### config.mk
export PLATFORM = asap7
export DESIGN_NAME = tag_stream_parser_flat
export DESIGN_NICKNAME = d
export VERILOG_FILES = /design/src/rtl/xml_pkg.sv /design/src/rtl/tag_stream_parser_if.sv /design/src/rtl/char_accum.sv /design/src/rtl/tag_stream_parser.sv /design/src/flat_wrapper.sv
export SDC_FILE = /design/constraint.sdc
export NUM_CORES = 1
export LEC_CHECK = 0
export BUFFER_PORTS_ARGS = -buffer_cell BUFx2_ASAP7_75t_R
export CORE_UTILIZATION = 64
export CORNER = TC
export DETAILED_ROUTE_END_ITERATION = 16
export HOLD_SLACK_MARGIN = 3.0
export PLACE_DENSITY = 0.87
export SLEW_MARGIN = 20
export SYNTH_ARGS = -nofsm -noshare
export SYNTH_HDL_FRONTEND = slang
export SYNTH_SLANG_ARGS = --single-unit
### constraint.sdc
# times in ps, capacitances in fF
create_clock -name clock -period 925 [get_ports clock]
set_input_delay 138.75 -clock clock [delete_from_list [all_inputs] [get_ports clock]]
set_output_delay 138.75 -clock clock [all_outputs]
set_load 0.5 [all_outputs]
### src/rtl/xml_pkg.sv
// Shared event codes, parser states and character classes for tag_stream_parser.
package xml_pkg;

  localparam logic [2:0] EVT_START      = 3'd0;
  localparam logic [2:0] EVT_END        = 3'd1;
  localparam logic [2:0] EVT_ATTR       = 3'd2;
  localparam logic [2:0] EVT_SELF_CLOSE = 3'd3;
  localparam logic [2:0] EVT_ERROR      = 3'd7;

  localparam logic [7:0] CH_LT    = 8'h3C;
  localparam logic [7:0] CH_GT    = 8'h3E;
  localparam logic [7:0] CH_SLASH = 8'h2F;
  localparam logic [7:0] CH_EQ    = 8'h3D;
  localparam logic [7:0] CH_QUOTE = 8'h22;

  typedef enum logic [2:0] {
    S_CONTENT,
    S_OPEN,
    S_NAME,
    S_ATTR_WS,
    S_KEY,
    S_EQ,
    S_VAL,
    S_SLASH
  } state_e;

  function automatic logic is_ws(input logic [7:0] c);
    return (c == 8'h20) || (c == 8'h09) || (c == 8'h0D) || (c == 8'h0A);
  endfunction

  function automatic logic is_name_char(input logic [7:0] c);
    return !(is_ws(c) || c == CH_GT || c == CH_LT || c == CH_EQ || c == CH_QUOTE);
  endfunction

endpackage

### src/rtl/tag_stream_parser_if.sv
// Character-in / event-out bundle for tag_stream_parser; slave is the parser side.
interface tag_stream_parser_if #(
  parameter int CHAR_W   = 8,
  parameter int NAME_LEN = 8,
  parameter int VAL_LEN  = 16
);
  localparam int NLW = $clog2(NAME_LEN + 1);
  localparam int VLW = $clog2(VAL_LEN + 1);

  logic [CHAR_W-1:0]          in_char;
  logic                       in_valid;
  logic                       in_ready;
  logic                       evt_valid;
  logic                       evt_ready;
  logic [2:0]                 evt_type;
  logic [NAME_LEN*CHAR_W-1:0] evt_name;
  logic [NLW-1:0]             evt_name_len;
  logic [VAL_LEN*CHAR_W-1:0]  evt_value;
  logic [VLW-1:0]             evt_value_len;
  logic                       evt_trunc;

  modport master (
    output in_char, in_valid, evt_ready,
    input  in_ready, evt_valid, evt_type, evt_name, evt_name_len,
           evt_value, evt_value_len, evt_trunc
  );

  modport slave (
    input  in_char, in_valid, evt_ready,
    output in_ready, evt_valid, evt_type, evt_name, evt_name_len,
           evt_value, evt_value_len, evt_trunc
  );
endinterface

### src/rtl/char_accum.sv
// Append-only character buffer with stored length and a sticky overflow flag.
module char_accum #(
  parameter  int LEN    = 8,
  parameter  int CHAR_W = 8,
  localparam int LW     = $clog2(LEN + 1)
) (
  input  logic                  clock,
  input  logic                  reset,
  input  logic                  clear,
  input  logic                  append,
  input  logic [CHAR_W-1:0]     ch,
  output logic [LEN*CHAR_W-1:0] data_o,
  output logic [LW-1:0]         len_o,
  output logic                  trunc_o
);
  localparam logic [LW-1:0] FULL = LW'(LEN);

  logic [LEN*CHAR_W-1:0] data_q, data_d;
  logic [LW-1:0]         len_q, len_d;
  logic                  trunc_q, trunc_d;

  always_comb begin
    // NOTE: every output of this block gets a value before any branch, so no latch can be inferred.
    data_d  = data_q;
    len_d   = len_q;
    trunc_d = trunc_q;
    if (clear) begin
      data_d  = '0;
      len_d   = '0;
      trunc_d = 1'b0;
    end else if (append) begin
      if (len_q == FULL) begin
        trunc_d = 1'b1;
      end else begin
        data_d[len_q*CHAR_W +: CHAR_W] = ch;
        len_d = len_q + LW'(1);
      end
    end
  end

  // NOTE: the buffer is a handful of flops, not a RAM, so it is reset so unused bytes read as 0.
  always_ff @(posedge clock) begin
    if (reset) begin
      data_q  <= '0;
      len_q   <= '0;
      trunc_q <= 1'b0;
    end else begin
      // NOTE: state registers use non-blocking assignment so all flops update together.
      data_q  <= data_d;
      len_q   <= len_d;
      trunc_q <= trunc_d;
    end
  end

  assign data_o  = data_q;
  assign len_o   = len_q;
  assign trunc_o = trunc_q;
endmodule

### src/rtl/tag_stream_parser.sv
// Streaming XML/HTML tag tokenizer emitting START/END/ATTR/ERROR events with backpressure.
// Define SELF_CLOSING_EN to recognise "/>" and emit SELF_CLOSE; otherwise '/' after a name acts as whitespace.
module tag_stream_parser
  import xml_pkg::*;
#(
  parameter int CHAR_W   = 8,
  parameter int NAME_LEN = 8,
  parameter int VAL_LEN  = 16
) (
  input logic               clock,
  input logic               reset,
  tag_stream_parser_if.slave bus
);
  localparam int NW  = NAME_LEN * CHAR_W;
  localparam int VW  = VAL_LEN * CHAR_W;
  localparam int NLW = $clog2(NAME_LEN + 1);
  localparam int VLW = $clog2(VAL_LEN + 1);

  typedef struct packed {
    logic [NW-1:0]  data;
    logic [NLW-1:0] len;
    logic           trunc;
  } name_t;

  typedef struct packed {
    logic [2:0]     etype;
    name_t          name;
    logic [VW-1:0]  value;
    logic [VLW-1:0] value_len;
    logic           vtrunc;
  } evt_t;

  state_e state_q, state_d;
  logic   is_end_q, is_end_d;
  logic   evt_valid_q, evt_valid_d;
  evt_t   evt_q, evt_d;

  logic           name_clr, name_app, val_clr, val_app;
  logic           emit, err;
  logic [2:0]     emit_type, tag_type;
  name_t          name_cur;
  logic [VW-1:0]  val_data;
  logic [VLW-1:0] val_len;
  logic           val_trunc;
  logic [7:0]     c;
  logic           accept;

`ifdef SELF_CLOSING_EN
  name_t tag_q, tag_d;
  logic  from_tag;
`endif

  assign c           = bus.in_char[7:0];
  assign bus.in_ready = !evt_valid_q || bus.evt_ready;
  assign accept      = bus.in_valid && bus.in_ready;
  assign tag_type    = is_end_q ? EVT_END : EVT_START;

  char_accum #(.LEN(NAME_LEN), .CHAR_W(CHAR_W)) u_name_acc (
    .clock(clock), .reset(reset), .clear(name_clr), .append(name_app), .ch(bus.in_char),
    .data_o(name_cur.data), .len_o(name_cur.len), .trunc_o(name_cur.trunc)
  );

  char_accum #(.LEN(VAL_LEN), .CHAR_W(CHAR_W)) u_val_acc (
    .clock(clock), .reset(reset), .clear(val_clr), .append(val_app), .ch(bus.in_char),
    .data_o(val_data), .len_o(val_len), .trunc_o(val_trunc)
  );

  always_comb begin
    state_d   = state_q;
    is_end_d  = is_end_q;
    name_clr  = 1'b0;
    name_app  = 1'b0;
    val_clr   = 1'b0;
    val_app   = 1'b0;
    emit      = 1'b0;
    err       = 1'b0;
    emit_type = EVT_START;
`ifdef SELF_CLOSING_EN
    tag_d     = tag_q;
    from_tag  = 1'b0;
`endif
    if (accept) begin
      unique case (state_q)
        S_CONTENT: if (c == CH_LT) begin state_d = S_OPEN; is_end_d = 1'b0; end
        S_OPEN: begin
          if (c == CH_SLASH) begin
            if (is_end_q) err = 1'b1;
            else          is_end_d = 1'b1;
          end else if (is_name_char(c)) begin
            name_app = 1'b1;
            state_d  = S_NAME;
          end else err = 1'b1;
        end
        S_NAME: begin
          // '/' is itself a name char, so it must be tested first
          if (c == CH_SLASH) begin
            emit = 1'b1;
`ifdef SELF_CLOSING_EN
            state_d = S_SLASH;
`else
            emit_type = tag_type;
            state_d   = S_ATTR_WS;
`endif
          end else if (is_name_char(c)) name_app = 1'b1;
          else if (is_ws(c))   begin emit = 1'b1; emit_type = tag_type; state_d = S_ATTR_WS; end
          else if (c == CH_GT) begin emit = 1'b1; emit_type = tag_type; state_d = S_CONTENT; end
          else err = 1'b1;
        end
        S_ATTR_WS: begin
          if (c == CH_SLASH) begin
`ifdef SELF_CLOSING_EN
            state_d = S_SLASH;
`endif
          end else if (is_ws(c)) state_d = S_ATTR_WS;
          else if (c == CH_GT) state_d = S_CONTENT;
          else if (is_name_char(c)) begin name_app = 1'b1; state_d = S_KEY; end
          else err = 1'b1;
        end
        S_KEY: begin
          if (is_name_char(c)) name_app = 1'b1;
          else if (c == CH_EQ) state_d = S_EQ;
          else if (c == CH_GT) begin emit = 1'b1; emit_type = EVT_ATTR; state_d = S_CONTENT; end
          else if (is_ws(c))   begin emit = 1'b1; emit_type = EVT_ATTR; state_d = S_ATTR_WS; end
          else err = 1'b1;
        end
        S_EQ: begin
          if (c == CH_QUOTE) state_d = S_VAL;
          else               err = 1'b1;
        end
        S_VAL: begin
          if (c == CH_QUOTE) begin emit = 1'b1; emit_type = EVT_ATTR; state_d = S_ATTR_WS; end
          else               val_app = 1'b1;
        end
`ifdef SELF_CLOSING_EN
        S_SLASH: begin
          if (c == CH_GT) begin
            emit = 1'b1; emit_type = EVT_SELF_CLOSE; from_tag = 1'b1; state_d = S_CONTENT;
          end else err = 1'b1;
        end
`endif
        default: state_d = S_CONTENT;
      endcase
    end

    if (err) begin
      emit      = 1'b1;
      emit_type = EVT_ERROR;
      state_d   = S_CONTENT;
    end

    evt_valid_d = evt_valid_q && !bus.evt_ready;
    evt_d       = evt_q;
    if (emit) begin
      evt_valid_d     = 1'b1;
      evt_d.etype     = emit_type;
      evt_d.name      = name_cur;
      evt_d.value     = (emit_type == EVT_ATTR) ? val_data : '0;
      evt_d.value_len = (emit_type == EVT_ATTR) ? val_len : '0;
      evt_d.vtrunc    = (emit_type == EVT_ATTR) && val_trunc;
      name_clr        = 1'b1;
      val_clr         = 1'b1;
`ifdef SELF_CLOSING_EN
      if (from_tag) evt_d.name = tag_q;
      if (emit_type == EVT_START) tag_d = name_cur;
`endif
    end
  end

  always_ff @(posedge clock) begin
    if (reset) begin
      state_q     <= S_CONTENT;
      is_end_q    <= 1'b0;
      evt_valid_q <= 1'b0;
      evt_q       <= '0;
`ifdef SELF_CLOSING_EN
      tag_q       <= '0;
`endif
    end else begin
      state_q     <= state_d;
      is_end_q    <= is_end_d;
      evt_valid_q <= evt_valid_d;
      evt_q       <= evt_d;
`ifdef SELF_CLOSING_EN
      tag_q       <= tag_d;
`endif
    end
  end

  assign bus.evt_valid     = evt_valid_q;
  assign bus.evt_type      = evt_q.etype;
  assign bus.evt_name      = evt_q.name.data;
  assign bus.evt_name_len  = evt_q.name.len;
  assign bus.evt_value     = evt_q.value;
  assign bus.evt_value_len = evt_q.value_len;
  assign bus.evt_trunc     = evt_q.name.trunc || evt_q.vtrunc;
endmodule

### src/flat_wrapper.sv
// flat-port wrapper written by rule: the top's interface ports become plain ports
module tag_stream_parser_flat import xml_pkg::*;
#(
  parameter int CHAR_W   = 8,
  parameter int NAME_LEN = 8,
  parameter int VAL_LEN  = 16
)
  (clock, reset, bus_in_char, bus_in_valid, bus_evt_ready, bus_in_ready, bus_evt_valid, bus_evt_type, bus_evt_name, bus_evt_name_len, bus_evt_value, bus_evt_value_len, bus_evt_trunc);
  tag_stream_parser_if #(.CHAR_W(CHAR_W), .NAME_LEN(NAME_LEN), .VAL_LEN(VAL_LEN)) bus_i ();
  input logic clock;
  input logic reset;
  input wire logic [$bits(bus_i.in_char)-1:0] bus_in_char;
  input wire logic [$bits(bus_i.in_valid)-1:0] bus_in_valid;
  input wire logic [$bits(bus_i.evt_ready)-1:0] bus_evt_ready;
  output wire logic [$bits(bus_i.in_ready)-1:0] bus_in_ready;
  output wire logic [$bits(bus_i.evt_valid)-1:0] bus_evt_valid;
  output wire logic [$bits(bus_i.evt_type)-1:0] bus_evt_type;
  output wire logic [$bits(bus_i.evt_name)-1:0] bus_evt_name;
  output wire logic [$bits(bus_i.evt_name_len)-1:0] bus_evt_name_len;
  output wire logic [$bits(bus_i.evt_value)-1:0] bus_evt_value;
  output wire logic [$bits(bus_i.evt_value_len)-1:0] bus_evt_value_len;
  output wire logic [$bits(bus_i.evt_trunc)-1:0] bus_evt_trunc;
  assign bus_i.in_char = bus_in_char;
  assign bus_i.in_valid = bus_in_valid;
  assign bus_i.evt_ready = bus_evt_ready;
  assign bus_in_ready = bus_i.in_ready;
  assign bus_evt_valid = bus_i.evt_valid;
  assign bus_evt_type = bus_i.evt_type;
  assign bus_evt_name = bus_i.evt_name;
  assign bus_evt_name_len = bus_i.evt_name_len;
  assign bus_evt_value = bus_i.evt_value;
  assign bus_evt_value_len = bus_i.evt_value_len;
  assign bus_evt_trunc = bus_i.evt_trunc;
  tag_stream_parser #(.CHAR_W(CHAR_W), .NAME_LEN(NAME_LEN), .VAL_LEN(VAL_LEN)) u_core (.clock(clock), .reset(reset), .bus(bus_i));
endmodule
Word level (Yosys, flattened, before mapping)
Index checks and enable logic that the tools add are counted.
- bits in latches: 0
- memories kept: 0
- RAM bits: 0
- word-level logic and storage cells: 159
- ROM bits: 0
- flip-flop bits (word level): 414
- shift-type cells: 4
- bitwise operators: 2
- $mul: 0
- equal/unequal tests: 30
- add/subtract/negate cells: 4
- $lt $le $gt $ge: 0
- reductions and logical operators: 25
- mux-type cells: 78
- divide/modulo/power cells: 0
- operators with widths (operator ; count):
    $bwmux W128 ; 1
    $mux W128 ; 1
    $shift A8 B34 Y128 const A ; 1
    $shiftx A8 B34 Y128 ; 1
    $mux W3 ; 26
    $bwmux W64 ; 1
    $shift A8 B34 Y64 const A ; 1
    $shiftx A8 B34 Y64 ; 1
    $eq A8 B6 Y1 const B ; 6
    $mux W1 ; 40
    $neg A7 Y34 ; 1
    $neg A8 Y34 ; 1
    $eq A8 B4 Y1 const B ; 3
    $pmux W3 S7 ; 1
    $reduce_and A12 Y1 ; 1
    $ne A2 B1 Y1 const B ; 5
    $eq A3 B2 Y1 const B ; 3
    $eq A3 B3 Y1 const B ; 3
    $logic_or A1 B1 Y1 ; 9
    $pmux W3 S3 ; 1
    $ne A4 B1 Y1 const B ; 2
    $reduce_and A2 Y1 ; 4
    $ne A2 B2 Y1 const B ; 3
    $pmux W1 S3 ; 2
    other kinds (18) ; 25

Longest topological paths before layout
Gate-level depths: netlist of the first run.
- word-level depth: 17
- gate-level depth with buffers: 12
- depth with buffers taken out: 8

Modules after synthesis
Synthesis of the first run repeated with hierarchy kept, for this count alone.
- cell total of the unflattened synthesis: 2276
- area total of the unflattened synthesis: 274.746 um^2
- by module, submodules not included (module ; times used ; area each (um^2) ; sequential area each (um^2) ; cells an instance):
    tag_stream_parser ; 1 ; 144.838 ; 61.528 ; 1230
    char_accum (u_core.u_val_acc) ; 1 ; 85.876 ; 39.074 ; 694
    char_accum (u_core.u_name_acc) ; 1 ; 44.032 ; 20.120 ; 352

Least setup slack after synthesis of the first run
OpenSTA, ideal clock, no wires.
- kind: in2reg
- from: in bus_in_char[7]
- to: reg u_core.u_val_acc.len_q[2] (netlist: u_core.u_val_acc.len_o[2])
- data arrival time: 485.4 ps
- path slack: 420.3 ps
- library setup time: 19.3 ps
- stages on the path: 10
- path buffers: 3
- cells stage by stage: BUFx4f -> OR2x2 -> OR4x1 -> AO21x1 -> AND5x1 -> OR4x2 -> AOI211x1 -> BUFx6f -> BUFx4f -> AND3x4
- longest elaborated chain between the ends: 17
- RTL lines (what ; RTL line ; source):
    from (decl) ; flat_wrapper.sv:12 ; input wire logic [$bits(bus_i.in_char)-1:0] bus_in_char;
    $eq A8 B6 Y1 / $eq A8 B4 Y1 (equally long branches) ; xml_pkg.sv:28 ; return (c == 8'h20) || (c == 8'h09) || (c == 8'h0D) || (c == 8'h0A);
    $logic_or A1 B1 Y1 (3 in a row) ; xml_pkg.sv:28 ;
    $logic_or A1 B1 Y1 (4 in a row) ; xml_pkg.sv:32 ; return !(is_ws(c) || c == CH_GT || c == CH_LT || c == CH_EQ || c == CH_QUOTE);
    $mux W1 ; tag_stream_parser.sv:89, tag_stream_parser.sv:116 ;
    $mux W1 ; tag_stream_parser.sv:115 ; else if (c == CH_GT) state_d = S_CONTENT;
    $mux W1 ; tag_stream_parser.sv:114 ; end else if (is_ws(c)) state_d = S_ATTR_WS;
    $mux W1 ; tag_stream_parser.sv:110 ; if (c == CH_SLASH) begin
    $pmux W1 S5 ; tag_stream_parser.sv:83 ; unique case (state_q)
    $mux W1 ; tag_stream_parser.sv:82 ; if (accept) begin
    $mux W1 ; tag_stream_parser.sv:145 ; if (err) begin
    $mux W1 ; tag_stream_parser.sv:153 ; if (emit) begin
    $reduce_or A2 Y1 (no line) ; - ;
    to (signal assigned) ; char_accum.sv:50 ; len_q <= len_d;
    to (decl) ; char_accum.sv:19 ; logic [LW-1:0] len_q, len_d;
Parallel ways exist; a longest one is shown, timed or not.
A chain may end at the register's enable or synchronous reset.

Final worst setup path of the first run
- from: in bus_in_char[1]
- to: reg u_core.evt_q, in the netlist u_core.bus.evt_name[52]
- longest elaborated chain between the ends: 15
- RTL lines (what ; RTL line ; source):
    $eq A8 B6 Y1 / $eq A8 B4 Y1 (equally long branches) ; xml_pkg.sv:28 ;
    $logic_or A1 B1 Y1 (3 in a row) ; xml_pkg.sv:28 ;
    $logic_or A1 B1 Y1 (4 in a row) ; xml_pkg.sv:32 ;
    $mux W1 ; tag_stream_parser.sv:89, tag_stream_parser.sv:116 ;
    $mux W1 ; tag_stream_parser.sv:115 ;
    $mux W1 ; tag_stream_parser.sv:114 ;
    $mux W1 ; tag_stream_parser.sv:110 ;
    $pmux W1 S5 ; tag_stream_parser.sv:83 ;
    $mux W1 ; tag_stream_parser.sv:82 ;
    $mux W1 * ; tag_stream_parser.sv:145 ;
    to (signal assigned) ; tag_stream_parser.sv:182 ; evt_q <= evt_d;
    to (decl) ; tag_stream_parser.sv:36 ; evt_t evt_q, evt_d;
Every way passes the cells marked *; elsewhere a longest branch is shown, timed or not.

==> flow_summary.json, run 1 <==
{
  "ioPinCount": 219,
  "place_ws_ps": 269,
  "crit_chain": "BUFx2 > INVx1 > OR3x1 > AO21x1 > AND5x1 > OR4x2 > NAND2x1 > BUFx3 > AOI221x1",
  "pwr-share-seq": 0.522,
  "synth_cells": 1914,
  "min_path_type": "flop to flop",
  "p_clk_frac": 0.393,
  "drt_first_iter_violations": 365,
  "coreArea_sq_um": 402,
  "dp_cells": 1940,
  "postCtsHoldBufs": 0,
  "synthesis.nets": 1926,
  "syn_area_sq_um": 261,
  "track_usage": 0.121,
  "cts_setup_buffers": 0,
  "drive_above_1_share": 0.302,
  "dr.pass1.iters": 4,
  "critPathMaxStageDelay_ps": 91,
  "yosysSeqAreaShare": 0.462,
  "skew_ps": 8.92,
  "finalNetCount": 1857,
  "critical_path_depth": 9,
  "min_period_ps": 577,
  "finalWeightedCongestion": 0.576,
  "grt_max_degree": 135,
  "peakVddDrop_mv": 1.25,
  "switchingPower_mw": 0.253,
  "tritoncts": "done",
  "fin_ws_ps": 348,
  "tightest_slew_ps": 266,
  "arrival_ps": 665,
  "start_kind": "input pin",
  "grt_pass1_vias": 14600,
  "post_cts_resized": 0,
  "p_sw_frac": 0.237,
  "crit_required_ps": 1013,
  "synthFlopType": "DFFHQNx1",
  "cp_top_family": "buffers and inverters",
  "rr_startpoint": "u_core.state_q[2]",
  "die_y_um": 22.2,
  "diodes": 0,
  "drc": 0,
  "floorplan.rows": 74,
  "path_max_fanout": 64,
  "internal_power_mw": 0.815,
  "final_cells": 2028,
  "rsz0062_at_grt": "no",
  "crit_type": "input pin to flop",
  "yosysUniqueCellTypes": 36,
  "clk_latency_ps": 105,
  "portBuffers": 218,
  "cpMaxStageDelayCell": "BUFx3",
  "die_w_um": 22.2,
  "post-route-cell-area_sq_um": 270,
  "grt_overflow": 0,
  "status": "complete, no violations",
  "cts_sinks": 414,
  "htreeDepth": 2,
  "ant_nets": 0,
  "synth-seq-cells": 414,
  "p_leak_nw": 256,
  "hpwl_mm": 3.16,
  "maxCapViolations": 0,
  "setup.worst_path.start": "bus_in_char[1]",
  "vias": 16200,
  "cts_buffer_depth": 3,
  "finalPower_mw": 1.07,
  "cp-end-kind": "flop",
  "combPwrFrac": 0.085,
  "vias_per_cell": 8.00,
  "routed.top_layer": "M5",
  "p_per_area_nw_per_um2": 3950,
  "fin_setup_tns_ps": 0,
  "wl_per_cell_um": 2.47,
  "rrSetupSlack_ps": 410,
  "async_flop_share": 0,
  "finalCritPeriodShare": 0.624,
  "place_area_sq_um": 256,
  "timing.critical_path.buf_inv": 3,
  "area_growth_pct": 3.47,
  "drt_wl_total_mm": 5.02,
  "hold_viol_final": 0,
  "avgSynthCellArea_sq_um": 0.136,
  "yosys_warnings": 1,
  "reg2reg_depth": 7,
  "r2r_end": "u_core.bus.evt_name[52]",
  "setup_viol": 0,
  "max_freq_mhz": 1730,
  "drv_slew": 0,
  "wl_m3_mm": 2.34,
  "grt_pass1_wl_mm": 7.74,
  "slew_headroom": 0.169,
  "wl_m4_um": 613,
  "crit_end": "u_core.bus.evt_name[52]",
  "die_area_sq_um": 493,
  "cts_buffers": 47,
  "start_util": 0.649,
  "path_clk_slew_ps": 15,
  "m2_length_mm": 1.89,
  "cts-root-buf": "BUFx4"
}
synth_stat cells, drive strengths merged, types with 2 or more instances:
library cell	number	share of area
AND2	40	0.013
AND3	48	0.018
AND4	19	0.0074
AND5	8	0.0036
AO21	34	0.011
AO22	2	0.0010
AO221	2	0.0011
AO32	3	0.0013
AOI21	11	0.0049
AOI211	3	0.0020
AOI221	69	0.054
BUF	350	0.10
DFFHQN	414	0.46
INV	237	0.040
NAND2	179	0.060
NOR2	119	0.040
OA21	40	0.016
OA211	150	0.067
OAI21	3	0.0013
OAI22	134	0.075
OR2	5	0.0017
OR3	13	0.0044
OR4	19	0.0075
OR5	2	0.00089
XNOR2	3	0.0018
XOR2	2	0.0012
layer usage:
metal / vias up / track usage
M1: 6115 / -
M2: 8748 / 0.297
M3: 1168 / 0.235
M4: 197 / 0.0356
M5: 0 / 0.0271
M6: 0 / 0
M7: - / 0
power groups by stage:
stage / clock network, mW / registers (mW) / logic, mW
2_1_floorplan: 0 / 0.570 / 0.0871
3_5_place_dp: 0 / 0.576 / 0.0885
3_3_place_gp: 0 / 0.575 / 0.0873
5_1_grt: 0.438 / 0.558 / 0.0949
6_report: 0.420 / 0.558 / 0.0911
4_1_cts: 0.421 / 0.558 / 0.0891
cells in the final DEF, fill, tap and decap left out, types with 4 or more instances in the layout:
master,n
AND2x2,40
AND3x1,44
AND3x4,4
AND4x1,19
AND5x1,8
AO21x1,32
AOI21x1,11
AOI221x1,69
BUFx10,6
BUFx2,230
BUFx3,6
BUFx4,5
BUFx4f,13
BUFx6f,4
BUFx8,44
DFFHQNx1,414
INVx1,237
NAND2x1,179
NOR2x1,119
OA211x2,150
OA21x2,40
OAI22x1,134
OR2x2,5
OR3x1,13
OR4x1,18
final cells by class:
| class | instances | area (sq um) |
|---|---|---|
| repair buffers | 232 | 18.6 |
| well taps | 148 | 4.32 |
| inverters | 237 | 10.4 |
| fillers | 1894 | 132 |
| clock inverters | 4 | 0.612 |
| multi-input cells | 913 | 104 |
| flip-flops and latches | 414 | 121 |
| clock buffers | 80 | 11.7 |
logic make-up after synthesis:
group / share of synthesized area
flip-flops: 0.462
AO/OA/AOI/OAI: 0.238
AND/OR/NAND/NOR: 0.156
XOR/XNOR: 0.00307
buffers and inverters: 0.140
how the worst min path moves through the flow:
stage | startpoint | end | slack [ps] | cells after the start
after floorplan | u_core.bus.evt_value_len[1] | u_core.bus.evt_value_len[1] | 51 | 1
after global placement | u_core.bus.evt_value[112] | u_core.bus.evt_value[112] | 52 | 1
after detailed placement | u_core.bus.evt_value[102] | u_core.bus.evt_value[102] | 53 | 1
after CTS | u_core.u_val_acc.data_o[6] | u_core.bus.evt_value[6] | 48 | 1
after global routing | u_core.u_val_acc.data_o[6] | u_core.bus.evt_value[6] | 49 | 1
final | u_core.u_val_acc.data_o[10] | u_core.bus.evt_value[10] | 49 | 1
metrics by stage:
| stage | utilization | hold slack, ps |
|---|---|---|
| finish | 0.672 | 48.6 |
| detailed placement | 0.637 | 52.6 |
| floorplan | - | 51.0 |
| global route | 0.672 | 48.7 |
| global placement | 0.637 | 52.3 |
| CTS | 0.668 | 47.5 |
state kept, by name, summed over array words and instances, names as in the netlist, 2 cells and up:
register                  count
u_core.bus.evt_value        128
u_core.u_val_acc.data_o     128
u_core.bus.evt_name_len       4
u_core.bus.evt_name          64
u_core.u_val_acc.len_o        5
u_core.evt_q                  2
u_core.bus.evt_value_len      5
u_core.bus.evt_type           3
u_core.state_q                3
u_core.u_name_acc.len_o       4
u_core.u_name_acc.data_o     64
No activity file was read; power rests on OpenSTA's default activity.
==> inputs of run 2 (changes only) <==
--- a/config.mk
+++ b/config.mk
@@ -6,11 +6,11 @@
 export NUM_CORES = 1
 export LEC_CHECK = 0
 export BUFFER_PORTS_ARGS = -buffer_cell BUFx2_ASAP7_75t_R
-export CORE_UTILIZATION = 64
+export CORE_UTILIZATION = 53
 export CORNER = TC
 export DETAILED_ROUTE_END_ITERATION = 16
 export HOLD_SLACK_MARGIN = 3.0
-export PLACE_DENSITY = 0.87
+export PLACE_DENSITY = 0.78
 export SLEW_MARGIN = 20
 export SYNTH_ARGS = -nofsm -noshare
 export SYNTH_HDL_FRONTEND = slang
==> constraint.sdc (replaced) <==
# times in ps, capacitances in fF
create_clock -name clock -period 490 [get_ports clock]
set_input_delay 73.5 -clock clock [delete_from_list [all_inputs] [get_ports clock]]
set_output_delay 73.5 -clock clock [all_outputs]
set_load 0.5 [all_outputs]
==> flow_summary.json, run 2 (synthesis gave the netlist of run 1 again) <==
{
  "grt_max_degree": 134,
  "min_period_ps": 516,
  "cts_sinks": 414,
  "portBuffers": 218,
  "grt_overflow": 0,
  "htreeDepth": 1,
  "clk_latency_ps": 95,
  "dr.pass1.iters": 4,
  "peakVddDrop_mv": 3.36,
  "final_cell_mix": "DFFHQNx1, INVx1, BUFx2, NAND2x1, OA211x2",
  "setup_viol": 55,
  "cts_setup_buffers": 0,
  "tightest_slew_ps": 251,
  "die_w_um": 24.2,
  "finalNetCount": 1863,
  "ant_nets": 0,
  "rr_startpoint": "u_core.state_q[1]",
  "start_util": 0.539,
  "skew_ps": 10.6,
  "coreArea_sq_um": 484,
  "vias": 16000,
  "path_max_fanout": 133,
  "die_area_sq_um": 586,
  "setup.worst_path.start": "u_core.state_q[1]",
  "hold_viol_final": 0,
  "grt_pass1_wl_mm": 7.86,
  "drv_slew": 0,
  "drt_first_iter_violations": 534,
  "die_y_um": 24.2,
  "min_path_type": "input pin to flop",
  "track_usage": 0.102,
  "drt_wl_total_mm": 5.12,
  "vias_per_cell": 7.89,
  "rrSetupSlack_ps": -26,
  "area_growth_pct": 3.95,
  "crit_required_ps": 575,
  "wl_per_cell_um": 2.52,
  "p_leak_nw": 260,
  "ioPinCount": 219,
  "path_clk_slew_ps": 18,
  "drc": 0,
  "floorplan.rows": 81,
  "cts_buffers": 22,
  "arrival_ps": 601,
  "cts-root-buf": "BUFx8",
  "fillers": 2262,
  "reg2reg_depth": 7,
  "crit_end": "u_core.u_val_acc.data_o[36]",
  "max_freq_mhz": 1940,
  "fin_ws_ps": -25.5,
  "r2r_end": "u_core.u_val_acc.data_o[36]",
  "rsz0062_at_grt": "no",
  "diodes": 0,
  "maxCapViolations": 0,
  "cts_buffer_depth": 3,
  "violations": "setup timing",
  "crit_type": "flop to flop",
  "finalCritPeriodShare": 1.05,
  "start_kind": "flop",
  "final_common_cell": "DFFHQNx1",
  "cp-end-kind": "flop",
  "finalPower_mw": 1.95,
  "p_per_area_nw_per_um2": 7200,
  "status": "finished, violations left",
  "drive_above_1_share": 0.297,
  "fin_setup_tns_ps": -1088,
  "slew_headroom": 0.215,
  "finalWeightedCongestion": 0.575,
  "tritoncts": "done",
  "grt_pass1_vias": 14400,
  "hpwl_mm": 3.59
}
## run 2: layer usage
metal / vias up / wire (um) / GRT usage
M1: 6108 / - / -
M4: 155 / 453 / 0.0229
M7: - / 0 / 0
M6: 0 / 0 / 0
M3: 928 / 2440 / 0.199
M5: 0 / 126 / 0.0180
M2: 8818 / 2100 / 0.259
## run 2: stage by stage
stage / util / cell area [sq um] / setup slack (ps) / cells / hold slack (ps)
floorplan: - / 261 / 50.6 / 1914 / 51.0
global placement: 0.540 / 261 / 28.6 / 1989 / 52.4
detailed placement: 0.540 / 261 / 21.9 / 1989 / 52.6
CTS: 0.561 / 272 / 63.1 / 2029 / 12.6
global route: 0.561 / 272 / 30.0 / 2029 / 12.6
finish: 0.561 / 272 / -25.5 / 2029 / 14.6
## run 2: worst min-delay path by stage
stage                                startpoint                     endpoint  slack, ps  cells after the start
finish                            bus_evt_ready         u_core.bus.evt_valid         15                      3
global route                      bus_evt_ready         u_core.bus.evt_valid         13                      3
CTS                               bus_evt_ready         u_core.bus.evt_valid         13                      3
detailed placement    u_core.bus.evt_value[102]    u_core.bus.evt_value[102]         53                      1
global placement      u_core.bus.evt_value[103]    u_core.bus.evt_value[103]         52                      1
floorplan           u_core.bus.evt_value_len[1]  u_core.bus.evt_value_len[1]         51                      1
## run 2: power breakdown
group / switching, mW / internal (mW) / leakage, nW
clock: 0.350 / 0.377 / 14.4
sequential: 0.0174 / 1.03 / 90.5
combinational: 0.110 / 0.0697 / 155
total: 0.477 / 1.48 / 260
## run 2: repair_timing
item	4_1_cts	5_1_grt
setup endpoints to repair	0	83
hold buffers	0	0
gates resized for setup	0	0
## run 2: layout make-up
class	count	area (sq um)	area share
clock buffer	33	8.59	0.0316
clock inverter	7	1.43	0.00526
inverter	237	10.4	0.0382
multi-input combinational	913	104	0.383
sequential	414	121	0.445
tap	162	4.72	0.0174
timing repair buffer	263	21.8	0.0802
## run 2: worst max-delay path, stage by stage (launching register included)
cell and delay (ps):
DFFHQNx1 89, INVx1 56, AND5x1 52, OA21x2 23
AO22x1 32, AOI211x1 28, BUFx24 45, OA211x2 101
==> inputs of run 3 (changes only) <==
--- a/config.mk
+++ b/config.mk
@@ -11,6 +11,7 @@
 export DETAILED_ROUTE_END_ITERATION = 16
 export HOLD_SLACK_MARGIN = 3.0
 export PLACE_DENSITY = 0.78
+export SETUP_SLACK_MARGIN = 50.0
 export SLEW_MARGIN = 20
 export SYNTH_ARGS = -nofsm -noshare
 export SYNTH_HDL_FRONTEND = slang
==> flow_summary.json, run 3 (synthesis gave the netlist of run 1 again) <==
{
  "status": "finished, violations left",
  "violations": "setup timing",
  "fillers": 2260,
  "fin_ws_ps": -6.88,
  "crit_required_ps": 576,
  "p_per_area_nw_per_um2": 7200,
  "rr_startpoint": "u_core.state_q[0]",
  "place_area_sq_um": 261,
  "postCtsHoldBufs": 0,
  "grt_max_degree": 134,
  "internal_power_mw": 1.48,
  "post-route-cell-area_sq_um": 272,
  "track_usage": 0.102,
  "floorplan.rows": 81,
  "crit_type": "flop to flop",
  "dr.pass1.iters": 4,
  "post_cts_resized": 0,
  "fin_setup_tns_ps": -147,
  "r2r_end": "u_core.u_val_acc.data_o[38]",
  "drt_wl_total_mm": 5.12,
  "combPwrFrac": 0.092,
  "grt_pass1_wl_mm": 7.86,
  "start_kind": "flop",
  "tightest_slew_ps": 255,
  "cp-end-kind": "flop",
  "rrSetupSlack_ps": -7,
  "cts_buffer_depth": 3,
  "grt_overflow": 0,
  "min_path_type": "input pin to flop",
  "dp_cells": 1989,
  "vias_per_cell": 7.88,
  "ioPinCount": 219,
  "die_area_sq_um": 586,
  "hold_viol_final": 0,
  "grt.m2_usage": 0.259,
  "drc": 0,
  "p_leak_nw": 260,
  "drive_above_1_share": 0.298,
  "whs_path_depth": 3,
  "use_m4": 0.0229,
  "cts_buffers": 22,
  "coreArea_sq_um": 484,
  "rsz0062_at_grt": "no",
  "switchingPower_mw": 0.478,
  "finalWeightedCongestion": 0.575,
  "final_common_cell": "DFFHQNx1",
  "start_util": 0.539,
  "hpwl_mm": 3.59,
  "top_usage_layer": "M2",
  "max_freq_mhz": 2010,
  "critPathMaxStageDelay_ps": 102,
  "crit_chain": "NAND2x1 > OR2x2 > AOI21x1 > AND3x1 > OR4x2 > AOI211x1 > BUFx24 > OA211x2",
  "pwr-share-seq": 0.536,
  "holdPathEnd": "u_core.bus.evt_valid",
  "cts-root-buf": "BUFx8",
  "grt_pass1_vias": 14400,
  "die_w_um": 24.2,
  "peakVddDrop_mv": 3.35,
  "finalPower_mw": 1.95,
  "ant_nets": 0,
  "finalNetCount": 1863,
  "place_ws_ps": 21.9,
  "grt_use_m3": 0.199,
  "clk_latency_ps": 95,
  "finalCritPeriodShare": 1.01,
  "min_from": "bus_evt_ready",
  "skew_ps": 10.6,
  "reg2reg_depth": 8,
  "diodes": 0,
  "slew_headroom": 0.203,
  "arrival_ps": 583,
  "p_clk_frac": 0.372,
  "wl_per_cell_um": 2.52,
  "htreeDepth": 1,
  "cts_sinks": 414,
  "cts_setup_buffers": 0,
  "final_cells": 2029,
  "tritoncts": "done",
  "die_y_um": 24.2,
  "final_cell_mix": "DFFHQNx1, INVx1, BUFx2, NAND2x1, OA211x2",
  "drv_slew": 0,
  "maxCapViolations": 0,
  "portBuffers": 218,
  "path_max_fanout": 133,
  "path_clk_slew_ps": 18,
  "area_growth_pct": 3.96,
  "setup_viol": 33,
  "p_sw_frac": 0.244,
  "drt_first_iter_violations": 539,
  "vias": 16000,
  "min_period_ps": 497,
  "cpMaxStageDelayCell": "OA211x2"
}
==> run 3: power groups by stage <==
| stage | Combinational, mW | Sequential (mW) | Clock [mW] |
|---|---|---|---|
| after floorplan | 0.164 | 1.08 | 0 |
| after global placement | 0.175 | 1.08 | 0 |
| after detailed placement | 0.177 | 1.08 | 0 |
| after CTS | 0.178 | 1.05 | 0.733 |
| after global routing | 0.187 | 1.05 | 0.760 |
| final | 0.179 | 1.05 | 0.727 |
==> run 3: per-stage QoR <==
step	hold slack [ps]	utilization
after global placement	52.4	0.540
after floorplan	51.0	-
after global routing	12.6	0.561
after CTS	12.6	0.561
final	14.6	0.561
after detailed placement	52.6	0.540
==> run 3: worst max path at each step <==
stage | end | slack, ps | from
final | u_core.u_val_acc.data_o[38] | -7 | u_core.state_q[0]
after global routing | u_core.u_val_acc.data_o[90] | 51 | u_core.state_q[0]
after CTS | u_core.u_name_acc.data_o[59] | 63 | u_core.state_q[1]
after detailed placement | u_core.u_name_acc.data_o[12] | 22 | bus_in_char[4]
after global placement | u_core.u_val_acc.data_o[89] | 29 | bus_in_char[4]
after floorplan | u_core.u_val_acc.len_o[2] | 51 | bus_in_char[7]
==> run 3: cell type report <==
class / count / area (sq um) / area share
sequential: 414 / 121 / 0.445
multi-input combinational: 913 / 104 / 0.383
timing repair buffer: 263 / 21.8 / 0.0802
inverter: 237 / 10.4 / 0.0383
clock buffer: 33 / 8.59 / 0.0316
tap: 162 / 4.72 / 0.0174
clock inverter: 7 / 1.43 / 0.00526
==> run 3: critical path, delay by kind of cell (launching register included) <==
| family | cells | cell delay, ps |
|---|---|---|
| compound gates | 3 | 154 |
| buf+inv | 1 | 45 |
| flops | 1 | 86 |
| simple gates | 4 | 121 |
==> run 3: routing by layer <==
| layer | vias to the layer above | share of wire | routed length, um |
|---|---|---|---|
| M7 | - | 0 | 0 |
| M5 | 0 | 0.025 | 126 |
| M6 | 0 | 0 | 0 |
| M3 | 915 | 0.48 | 2440 |
| M2 | 8822 | 0.41 | 2100 |
| M4 | 151 | 0.088 | 449 |
| M1 | 6108 | - | - |
